==> src/rtl/fifo_wr_arbiter.sv <==
// Packet-granular round-robin arbiter sharing the async FIFO write port among NREQ producers.
// Optional per-requester beat/packet counters are enabled by defining FIFO_WR_ARB_STATS_EN.
module fifo_wr_arbiter #(
  parameter  int NREQ  = 4,
  parameter  int DSIZE = 8,
  localparam int IDW   = $clog2(NREQ)
) (
  input  logic                  wclk,
  input  logic                  wrst,
  input  logic [NREQ-1:0]       req_valid,
  input  logic [NREQ*DSIZE-1:0] req_data,
  input  logic [NREQ-1:0]       req_last,
  output logic [NREQ-1:0]       req_ready,
  input  logic                  wfull,
  output logic                  win,
  output logic [DSIZE-1:0]      wdata,
  output logic [IDW-1:0]        grant_id,
  output logic                  busy
`ifdef FIFO_WR_ARB_STATS_EN
  ,
  output logic [NREQ*16-1:0]    beat_cnt,
  output logic [NREQ*16-1:0]    pkt_cnt
`endif
);

  typedef enum logic {IDLE, LOCK} state_t;

  state_t         state, state_nxt;
  logic [IDW-1:0] grant_nxt;
  logic [IDW-1:0] last_grant, last_nxt;
  logic [IDW-1:0] pick, cand;
  logic           found;

  // Round-robin search starting just after the previous owner, wrapping at NREQ.
  always_comb begin
    // NOTE: every variable gets a default before the loop so no latch is inferred.
    pick  = '0;
    cand  = '0;
    found = 1'b0;
    for (int i = 1; i <= NREQ; i++) begin
      cand = IDW'((int'(last_grant) + i) % NREQ);
      if (!found && req_valid[cand]) begin
        pick  = cand;
        found = 1'b1;
      end
    end
  end

  always_comb begin
    state_nxt = state;
    grant_nxt = grant_id;
    last_nxt  = last_grant;
    win       = 1'b0;
    req_ready = '0;
    wdata     = req_data[int'(grant_id)*DSIZE +: DSIZE];
    case (state)
      IDLE: begin
        if (found) begin
          grant_nxt = pick;
          state_nxt = LOCK;
        end
      end
      LOCK: begin
        req_ready[grant_id] = !wfull;
        win                 = req_valid[grant_id] & !wfull;
        if (win && req_last[grant_id]) begin
          state_nxt = IDLE;
          last_nxt  = grant_id;
        end
      end
      default: state_nxt = IDLE;
    endcase
  end

  always_ff @(posedge wclk) begin
    // NOTE: sequential state uses non-blocking assignments so all registers update together.
    if (wrst) begin
      state      <= IDLE;
      grant_id   <= '0;
      last_grant <= IDW'(NREQ - 1);
    end else begin
      state      <= state_nxt;
      grant_id   <= grant_nxt;
      last_grant <= last_nxt;
    end
  end

  assign busy = (state == LOCK);

`ifdef FIFO_WR_ARB_STATS_EN
  logic [15:0]     beat_q [NREQ];
  logic [15:0]     pkt_q  [NREQ];
  logic [NREQ-1:0] acc;

  assign acc = req_valid & req_ready;

  // Counters saturate rather than wrap so a stuck-high reading is unambiguous.
  always_ff @(posedge wclk) begin
    if (wrst) begin
      for (int i = 0; i < NREQ; i++) begin
        beat_q[i] <= '0;
        pkt_q[i]  <= '0;
      end
    end else begin
      for (int i = 0; i < NREQ; i++) begin
        if (acc[i] && beat_q[i] != 16'hFFFF) beat_q[i] <= beat_q[i] + 16'd1;
        if (acc[i] && req_last[i] && pkt_q[i] != 16'hFFFF) pkt_q[i] <= pkt_q[i] + 16'd1;
      end
    end
  end

  always_comb begin
    beat_cnt = '0;
    pkt_cnt  = '0;
    for (int i = 0; i < NREQ; i++) begin
      beat_cnt[i*16 +: 16] = beat_q[i];
      pkt_cnt[i*16 +: 16]  = pkt_q[i];
    end
  end
`endif

endmodule

==> config.mk <==
export PLATFORM = ihp-sg13g2
export DESIGN_NAME = fifo_wr_arbiter
export DESIGN_NICKNAME = d
export VERILOG_FILES = /design/src/rtl/fifo_wr_arbiter.sv
export SDC_FILE = /design/constraint.sdc
export NUM_CORES = 1
export LEC_CHECK = 0
export BUFFER_PORTS_ARGS = -buffer_cell sg13g2_buf_2
export CAP_MARGIN = 30
export CORE_AREA = 20 20 83 86
export DETAILED_ROUTE_END_ITERATION = 10
export DIE_AREA = 0 0 103 106
export PLACE_DENSITY = 0.65
export SYNTH_ARGS = -nofsm -noshare
export SYNTH_HDL_FRONTEND = slang
export SYNTH_SLANG_ARGS = --single-unit
export TNS_END_PERCENT = 20
==> constraint.sdc <==
create_clock -name wclk -period 0.9 [get_ports wclk]
set_input_delay 0.045 -clock wclk [delete_from_list [all_inputs] [get_ports wclk]]
set_output_delay 0.045 -clock wclk [all_outputs]
set_load 0.005 [all_outputs]
* Yosys cells after proc, flatten, opt, wreduce, memory -nomap -nowiden
Cells that the tools add are included.
** Storage, ports and cells
- Flip-flop bits (word level) :: 5
- Latch bits :: 0
- Memory bits (writable) :: 0
- Memory bits (read-only) :: 0
- Input bits :: 43
- Logic and storage cells :: 55
- Memories kept :: 0
** Operators by class
- $add $sub $neg :: 4
- Multiply operators :: 0
- Div/mod/pow operators :: 0
- Magnitude comparators :: 6
- Eq/ne operators :: 0
- Shift-type cells :: 1
- Mux-type cells :: 27
- Bitwise gates (word level) :: 3
- Reductions and logical operators :: 11
** Operators by type and width (count)
- $shiftx 32x6->8 :: 1
- $lt 2x3->1 const B :: 5
- $mux 1 :: 14
- $bmux 1 s2 :: 6
- $mux 2 :: 4
- $logic_and 1x1->1 :: 5
- $add 2x1->2 const B :: 2
- $add 2x2->2 const B :: 2
- $and 4x4->4 :: 1
- $logic_not 1->1 :: 4
- $mux 4 :: 1
- $reduce_and 2->1 :: 2
- $demux 1 s2 :: 1
- $ge 2x1->1 const B :: 1
- $pmux 1 s2 :: 1
- $and 1x1->1 :: 1
- $not 1->1 :: 1

* Depth between registers and ports, before layout
Gate-level depths: netlist (run 1).
- Depth after elaboration :: 15
- Depth in mapped cells :: 5

* Worst setup path after synthesis (run 1)
No wires, ideal clock.
- Kind :: register to register
- From :: reg grant_id[0]
- To :: reg last_grant[0]
- Arrival :: 0.677 ns
- Required time :: 0.782 ns
- Setup slack :: 0.106 ns
- Stages on the path, launching flop included :: 5
- Path buffers :: 1
- Cell sequence :: dfrbpq_1 buf_8 mux4_1 o21ai_1 nand2b_1
** On the way
- Cells in the longest elaborated chain, start to end :: 5
- Elaborated cells on any way between the ends :: 7
- Those cells by class :: mux (4); bitwise (1); reduce/logical (2)
** RTL lines
- start, declared :: RTL line 17 : output logic [IDW-1:0] grant_id,
- start signal, assigned :: RTL line 83 : grant_id <= grant_nxt;
- $bmux 1 s2 :: RTL line 65 : win = req_valid[grant_id] & !wfull;
- $mux 1 (not written as such) :: RTL line 65
- $and 1x1->1 :: RTL line 65
- $logic_and 1x1->1 :: RTL line 66 : if (win && req_last[grant_id]) begin
- $reduce_and 2->1 (no line)
- end signal, assigned :: RTL line 80 : last_grant <= IDW'(NREQ - 1);
- end signal, assigned :: RTL line 84 : last_grant <= last_nxt;
- end, declared :: RTL line 30 : logic [IDW-1:0] last_grant, last_nxt;
Several ways; a longest one is shown, not always the timed one. The select of a mux whose other input is x is not followed.
A chain may end at the register's enable or synchronous reset.

* Final worst setup path (run 1)
- From :: reg grant_id[0]
- To :: out wdata[6]
** On the way
- Cells in the longest elaborated chain, start to end :: 1
** RTL lines
- $shiftx 32x6->8 :: RTL line 55 : wdata = req_data[int'(grant_id)*DSIZE +: DSIZE];
- end, declared :: RTL line 16 : output logic [DSIZE-1:0] wdata,
No other way between the ends.

==> tab_implementation.tex, run 1 <==
\begin{tabular}{lr}
\hline
Metric & Value \\
\hline
\multicolumn{2}{l}{\textbf{Outcome}} \\
Result of the run & completed \\
\multicolumn{2}{l}{\textbf{Die}} \\
Die extent in x & 103 um \\
Die footprint & 10900 um2 \\
Initial Util & 30.6\% \\
Die H & 106 um \\
Tapcells inserted & 0 \\
I/O pin count & 59 \\
Count of standard-cell rows & 16 \\
Core footprint & 3770 um2 \\
\multicolumn{2}{l}{\textbf{Cells and area}} \\
Nets & 182 \\
Core Util, Final & 47.8\% \\
\# fillers & 238 \\
Area growth from synthesis to layout & 56.3\% \\
Ant. Diodes & 0 \\
Fraction of layout cells with a size suffix above 1 & 50.7\% \\
\multicolumn{2}{l}{\textbf{Worst hold path}} \\
Path type of the worst min-delay path & input port to register \\
Source of the worst hold timing path & wrst \\
Worst hold path depth & 2 \\
Endpoint of the worst hold-timing path & busy\$\_SDFF\_PP0\_ \\
\multicolumn{2}{l}{\textbf{Synthesis}} \\
Netlist Area Pre-Place & 1150 um2 \\
Area fraction of the dominant cell type after synthesis & 33.0\% \\
Number of flip-flops and latches in the synthesized netlist & 5 \\
Top cells by count, synth & mux4\_1 (10), nand2\_1 (8), o21ai\_1 (7), dfrbpq\_1 (5), nor2\_1 (5) \\
Cell accounting for the most synthesized area & mux4\_1 \\
Syn avg cell area & 17.0 um2 \\
Post-synthesis sequential area ratio & 21.2\% \\
Yosys warns & 1 \\
Most frequent cell after synthesis & mux4\_1 \\
Most used flip-flop cell after synthesis & dfrbpq\_1 \\
Number of distinct library cells after synthesis & 21 \\
Synth top area cells & mux4\_1 (33\%), dfrbpq\_1 (21\%), o21ai\_1 (5.5\%) \\
Syn Inst Count & 68 \\
\multicolumn{2}{l}{\textbf{Global route}} \\
Pin count of the biggest net entering global routing & 9 \\
Antenna violations before repair & 0 \\
Global route total overflow & 0 \\
Metal2 capacity usage during global routing & 14.3\% \\
GRT Total Usage & 5.01\% \\
First-pass GRT wire length & 5830 um \\
Most congested layer reported by global routing & Metal2 \\
Metal4 Usage GRT & 0.138\% \\
Global-route track usage on Metal3 & 6.78\% \\
Vias in the first global route & 814 \\
\multicolumn{2}{l}{\textbf{Timing}} \\
Final setup violation count & 0 \\
Unrepaired setup endpoints after global routing & true \\
Part of the cycle the worst path needs & 96.1\% \\
Final WS setup & 0.0351 ns \\
Final hold violations & 0 \\
Normalized max-slew margin & 92.7\% \\
Fin Hold WS & 0.0459 ns \\
Clock Skews & 0.0104 ns \\
Worst-Margin Slew & 0.184 ns \\
Post-layout min period & 0.865 ns \\
Achievable clock frequency & 1.16 GHz \\
Count of final max-slew check failures & 0 \\
Max-fanout violation count & 0 \\
\multicolumn{2}{l}{\textbf{Clock tree}} \\
Number of buffers created by CTS & 3 \\
Worst-path clk slew & 0.05 ns \\
Number of levels in the clock H-tree & 1 \\
Cell at the root of the clock tree & buf\_2 \\
Clock tree from TritonCTS & built \\
Cts hold-fix bufs & 0 \\
Maximum buffer depth of the clock tree & 2 \\
Number of clock sinks seen by CTS & 5 \\
Worst-skew pair later-pin latency & 0.15 ns \\
\multicolumn{2}{l}{\textbf{Placed design}} \\
Gp weighted congestion & 0.577 \\
Number of buffer cells added on primary ports & 58 \\
Detailed placement HPWL & 3430 um \\
Pre-CTS worst setup slack & 0.0569 ns \\
\multicolumn{2}{l}{\textbf{Setup path}} \\
Worst path arrival time & 0.82 ns \\
Startpoint type of the worst setup path & register \\
Worst setup slack for register-to-register paths & 0.05 ns \\
Biggest fanout along the worst timing path & 8 \\
Data required time of the critical path & 0.85 ns \\
Beginning of the worst register-to-register path & grant\_id[0]\$\_SDFFE\_PP0P\_ \\
Critical R2R Capture & last\_grant[0]\$\_SDFFE\_PP1P\_ \\
Critical path endpoint category & output port \\
FF-to-FF path depth & 4 \\
Type of the setup path with the least slack & register to output port \\
\multicolumn{2}{l}{\textbf{Drt}} \\
Drt initial violations & 29 \\
Aggregate routed wire length & 3920 um \\
Post-DR wirelength/cell & 28.4 um \\
Via count & 784 \\
First drt pass iteration count & 4 \\
Number of routed nets with antenna violations & 0 \\
Drt via density & 5.68 \\
Post-route DRC & 0 \\
\multicolumn{2}{l}{\textbf{Pwr}} \\
Power density cells & 464 nW/um2 \\
Peak supply drop & 4760 uV \\
Static Leakage & 136 nW \\
\multicolumn{2}{l}{\textbf{Flow run}} \\
Number of maximum-capacitance constraint violations & 0 \\
\hline
\end{tabular}
## registers in the layout, summed over array words and instances (netlist names)
register    count
busy            1
grant_id        2
last_grant      2
## stage by stage
step / cell area [um2] / total power, mW / cells / setup TNS [ns]
2_1_floorplan: 1180 / 0.533 / 72 / 0
3_3_place_gp: 1720 / 0.677 / 133 / 0
3_5_place_dp: 1720 / 0.683 / 133 / 0
4_1_cts: 1780 / 0.825 / 138 / 0
5_1_grt: 1800 / 0.878 / 138 / -0.00891
6_report: 1800 / 0.837 / 138 / 0
## metal layers
metal / wire length (um) / part of all wire (%)
Metal4: 92 / 2.3
Metal3: 1530 / 39
Metal5: 0 / 0
Metal2: 2300 / 59
## critical path, stage by stage (launching register included)
cell	delay, ns
dfrbpq_2	0.20
buf_8	0.09
buf_16	0.08
mux4_1	0.21
buf_2	0.08
## layout make-up
cell class              instances  area, um2  area share [%]
flip-flops and latches          5        249            13.8
clock inverters                 1       5.44           0.302
tie cells                       5       36.3            2.01
inverters                       5       29.0            1.61
multi-input cells              53        800            44.4
clock buffers                   3       27.2            1.51
repair buffers                 66        657            36.4
## what timing repair did
action                                  in CTS  in global routing
gates resized for setup                      3                  3
endpoints found under the setup margin       9                  4
setup buffers                                1                  0
## kinds of logic (layout without fill, tap and decap cells)
kind of cell | Yosys count | after routing | synth area share [%]
muxes | 12 | 12 | 36.2
buffers and inverters | 9 | 75 | 9.12
AOI/OAI and AO/OA | 16 | 16 | 14.1
and+or+nand+nor | 25 | 25 | 18.7
DFF | 5 | 5 | 21.2
other | 1 | 5 | 0.629
## layout by cell type, fill, tap and decap left out, types with 2 or more instances in the layout
master,instances
a21oi_1,4
a221oi_1,2
a22oi_1,2
buf_1,4
buf_2,62
buf_8,2
dfrbpq_1,3
dfrbpq_2,2
inv_1,5
mux2_1,2
mux4_1,10
nand2_1,8
nand2b_1,4
nor2_1,5
nor2b_1,2
nor3_1,2
o21ai_1,7
tiehi,5
## power by group
part,total [mW],internal [mW],switching [mW]
clock,0.137,0.0690,0.0675
sequential,0.333,0.317,0.0159
combinational,0.367,0.233,0.134
total,0.837,0.619,0.218
## worst max-delay path by stage
| stage | start | to | depth (start not counted) |
|---|---|---|---|
| after floorplan | grant_id[0]$_SDFFE_PP0P_ | last_grant[0]$_SDFFE_PP1P_ | 4 |
| after global placement | grant_id[0]$_SDFFE_PP0P_ | last_grant[1]$_SDFFE_PP1P_ | 5 |
| after detailed placement | grant_id[0]$_SDFFE_PP0P_ | last_grant[1]$_SDFFE_PP1P_ | 5 |
| after CTS | busy$_SDFF_PP0_ | req_ready[3] | 4 |
| after global routing | grant_id[0]$_SDFFE_PP0P_ | wdata[6] | 4 |
| final | grant_id[0]$_SDFFE_PP0P_ | wdata[6] | 4 |
Power figures use the tool's default switching activity.
==> inputs of run 2 (changes only) <==
- clock period: 0.9 -> 1.12 ns (I/O delays scaled with it)
==> run 2 against run 1 <==
  * Register-to-register slack better by 0.19 ns
  * Highest routed layer unchanged
  * Die area unchanged
  * Clock skew down 0.0019 ns
  * Non-clock buffer count down 4
  * Critical path type unchanged
==> tab_implementation.tex, run 2 (synthesis gave the netlist of run 1 again) <==
\begin{tabular}{lr}
\hline
Metric & Value \\
\hline
\multicolumn{2}{l}{\textbf{Clock tree}} \\
Maximum buffer depth of the clock tree & 2 (unchanged) \\
Cell at the root of the clock tree & buf\_2 \\
Number of levels in the clock H-tree & 1 (unchanged) \\
Number of buffers created by CTS & 3 (unchanged) \\
Post-CTS Setup Inserts & 0 (-1) \\
Clock tree from TritonCTS & built \\
Number of clock sinks seen by CTS & 5 (unchanged) \\
Worst-skew pair later-pin latency & 0.15 ns (about the same) \\
Worst-path clk slew & 0.04 ns (about the same) \\
\multicolumn{2}{l}{\textbf{Timing}} \\
Final total negative setup slack & 0 ns (unchanged) \\
Worst-Margin Slew & 0.185 ns (+0.000815 ns) \\
Final hold violations & 0 (unchanged) \\
Final setup violation count & 0 (unchanged) \\
Final WS setup & 0.0584 ns (+0.0233 ns) \\
Achievable clock frequency & 0.942 GHz \\
Unrepaired setup endpoints after global routing & false \\
Post-layout min period & 1.06 ns \\
Part of the cycle the worst path needs & 94.8\% \\
Normalized max-slew margin & 92.6\% (about the same) \\
Count of final max-slew check failures & 0 (unchanged) \\
Clock Skews & 0.00847 ns (-0.00193 ns) \\
Max-fanout violation count & 0 (unchanged) \\
\multicolumn{2}{l}{\textbf{Cells and area}} \\
Area taken by flip-flops and latches & 245 um2 (-1.5\%) \\
Ant. Diodes & 0 (unchanged) \\
Fraction of layout cells with a size suffix above 1 & 49.3\% (-1.5 points) \\
Area occupied by multi-input gates & 797 um2 (-0.45\%) \\
Leading cell type in the layout, fill and taps excluded & buf\_2 \\
Nets & 178 (-2.2\%) \\
Area growth from synthesis to layout & 47.8\% \\
\# fillers & 256 (+7.6\%) \\
Commonest cells after routing, fill and taps aside & buf\_2 (63), mux4\_1 (10), nand2\_1 (8), o21ai\_1 (7) \\
\multicolumn{2}{l}{\textbf{Drt}} \\
Number of routed nets with antenna violations & 0 (unchanged) \\
Metal3 routed wirelength & 1460 um (-4.6\%) \\
Via count & 713 (-9.1\%) \\
Post-DR wirelength/cell & 28.5 um (+0.12\%) \\
Post-route DRC & 0 (unchanged) \\
Max layer used & Metal4 \\
Aggregate routed wire length & 3820 um (-2.8\%) \\
Drt initial violations & 41 (+41\%) \\
Metal4 wire length & 20 um (-78\%) \\
First drt pass iteration count & 4 (unchanged) \\
Drt via density & 5.32 (-6.3\%) \\
Metal2 Routed Length & 2330 um (+1.4\%) \\
\multicolumn{2}{l}{\textbf{Worst hold path}} \\
Worst hold path depth & 2 (unchanged) \\
Path type of the worst min-delay path & input port to register \\
Endpoint of the worst hold-timing path & grant\_id[1]\$\_SDFFE\_PP0P\_ \\
Source of the worst hold timing path & wrst \\
\multicolumn{2}{l}{\textbf{Die}} \\
Die H & 106 um (unchanged) \\
I/O pin count & 59 (unchanged) \\
Core footprint & 3770 um2 (unchanged) \\
Count of standard-cell rows & 16 (unchanged) \\
Die extent in x & 103 um (unchanged) \\
Initial Util & 30.6\% (unchanged) \\
Tapcells inserted & 0 (unchanged) \\
Die footprint & 10900 um2 (unchanged) \\
\multicolumn{2}{l}{\textbf{Setup path}} \\
Critical R2R Capture & last\_grant[0]\$\_SDFFE\_PP1P\_ \\
Startpoint type of the worst setup path & register \\
Critical path endpoint category & output port \\
Type of the setup path with the least slack & register to output port \\
Beginning of the worst register-to-register path & grant\_id[0]\$\_SDFFE\_PP0P\_ \\
Worst path arrival time & 1.01 ns (+0.19 ns) \\
Worst setup slack for register-to-register paths & 0.24 ns (+0.19 ns) \\
Biggest fanout along the worst timing path & 6 (-2) \\
Data required time of the critical path & 1.06 ns (+0.21 ns) \\
FF-to-FF path depth & 3 (-1) \\
\multicolumn{2}{l}{\textbf{Global route}} \\
GRT Total Usage & 4.84\% (-0.17 points) \\
Pin count of the biggest net entering global routing & 9 (unchanged) \\
Global route total overflow & 0 (unchanged) \\
First-pass GRT wire length & 5540 um (-4.9\%) \\
Vias in the first global route & 746 (-8.4\%) \\
Antenna violations before repair & 0 (unchanged) \\
\multicolumn{2}{l}{\textbf{Flow run}} \\
Number of maximum-capacitance constraint violations & 0 (unchanged) \\
\multicolumn{2}{l}{\textbf{Pwr}} \\
Static Leakage & 136 nW (+0.40\%) \\
Power density cells & 373 nW/um2 (-20\%) \\
Peak supply drop & 1310 uV (-72\%) \\
\multicolumn{2}{l}{\textbf{Placed design}} \\
Number of buffer cells added on primary ports & 58 (unchanged) \\
Pre-CTS worst setup slack & 0.157 ns (+0.0997 ns) \\
Gp weighted congestion & 0.578 (+0.14\%) \\
Detailed placement HPWL & 3420 um (-0.34\%) \\
\multicolumn{2}{l}{\textbf{Outcome}} \\
Result of the run & completed \\
\hline
\end{tabular}
-- run 2: changes by cell type in the layout (fill, tap and decap cells not counted), sizes merged --
cell  before  now
buf       69   65
-- run 2: power by group --
| part | internal, mW | switching [mW] |
|---|---|---|
| clock network | 0.0553 | 0.0485 |
| logic | 0.164 | 0.0949 |
| registers | 0.254 | 0.0189 |
-- run 2: worst max path at each step --
stage,startpoint,end,slack (ns),cells after the start
after detailed placement,grant_id[0]$_SDFFE_PP0P_,wdata[4],0.16,4
after global placement,grant_id[0]$_SDFFE_PP0P_,wdata[5],0.19,4
after floorplan,grant_id[0]$_SDFFE_PP0P_,last_grant[0]$_SDFFE_PP1P_,0.33,4
after CTS,grant_id[0]$_SDFFE_PP0P_,wdata[4],0.04,4
final,grant_id[0]$_SDFFE_PP0P_,wdata[4],0.06,4
after global routing,grant_id[0]$_SDFFE_PP0P_,wdata[4],0.0003,4
-- run 2: final cells by class --
| type | instances | area share [%] |
|---|---|---|
| sequential | 5 | 14.4 |
| multi-input combinational | 53 | 46.7 |
| tie | 5 | 2.13 |
| clock buffer | 3 | 1.60 |
| timing repair buffer | 62 | 33.2 |
| inverter | 5 | 1.70 |
| clock inverter | 1 | 0.319 |
-- run 2: layer usage --
| layer | up-vias | track usage, % |
|---|---|---|
| Metal2 | 316 | 14.3 |
| Metal1 | 393 | - |
| Metal3 | 4 | 6.29 |
| Metal5 | - | 0 |
| Metal4 | 0 | 0 |
-- run 2: stage by stage --
stage | area, um2 | utilization, % | total power, mW | hold slack (ns) | cells
detailed placement | 1670 | 44.1 | 0.533 | 0.210 | 130
floorplan | 1180 | - | 0.428 | 0.109 | 72
global placement | 1670 | 44.1 | 0.528 | 0.210 | 130
global route | 1710 | 45.2 | 0.673 | 0.0512 | 134
CTS | 1700 | 45.0 | 0.641 | 0.0474 | 134
finish | 1710 | 45.2 | 0.635 | 0.0550 | 134
-- run 2: worst max-delay path, cell delays in order, from the launching register on --
cell	delay (ns)
dfrbpq_1	0.29
buf_4	0.18
buf_2	0.14
mux4_1	0.16
buf_2	0.09
-- run 2: what timing repair did --
item,CTS,global route
pin swaps,0,0
hold endpoints to repair,0,0
setup endpoints to repair,5,5
hold buffers,0,0
resized for setup,1,1
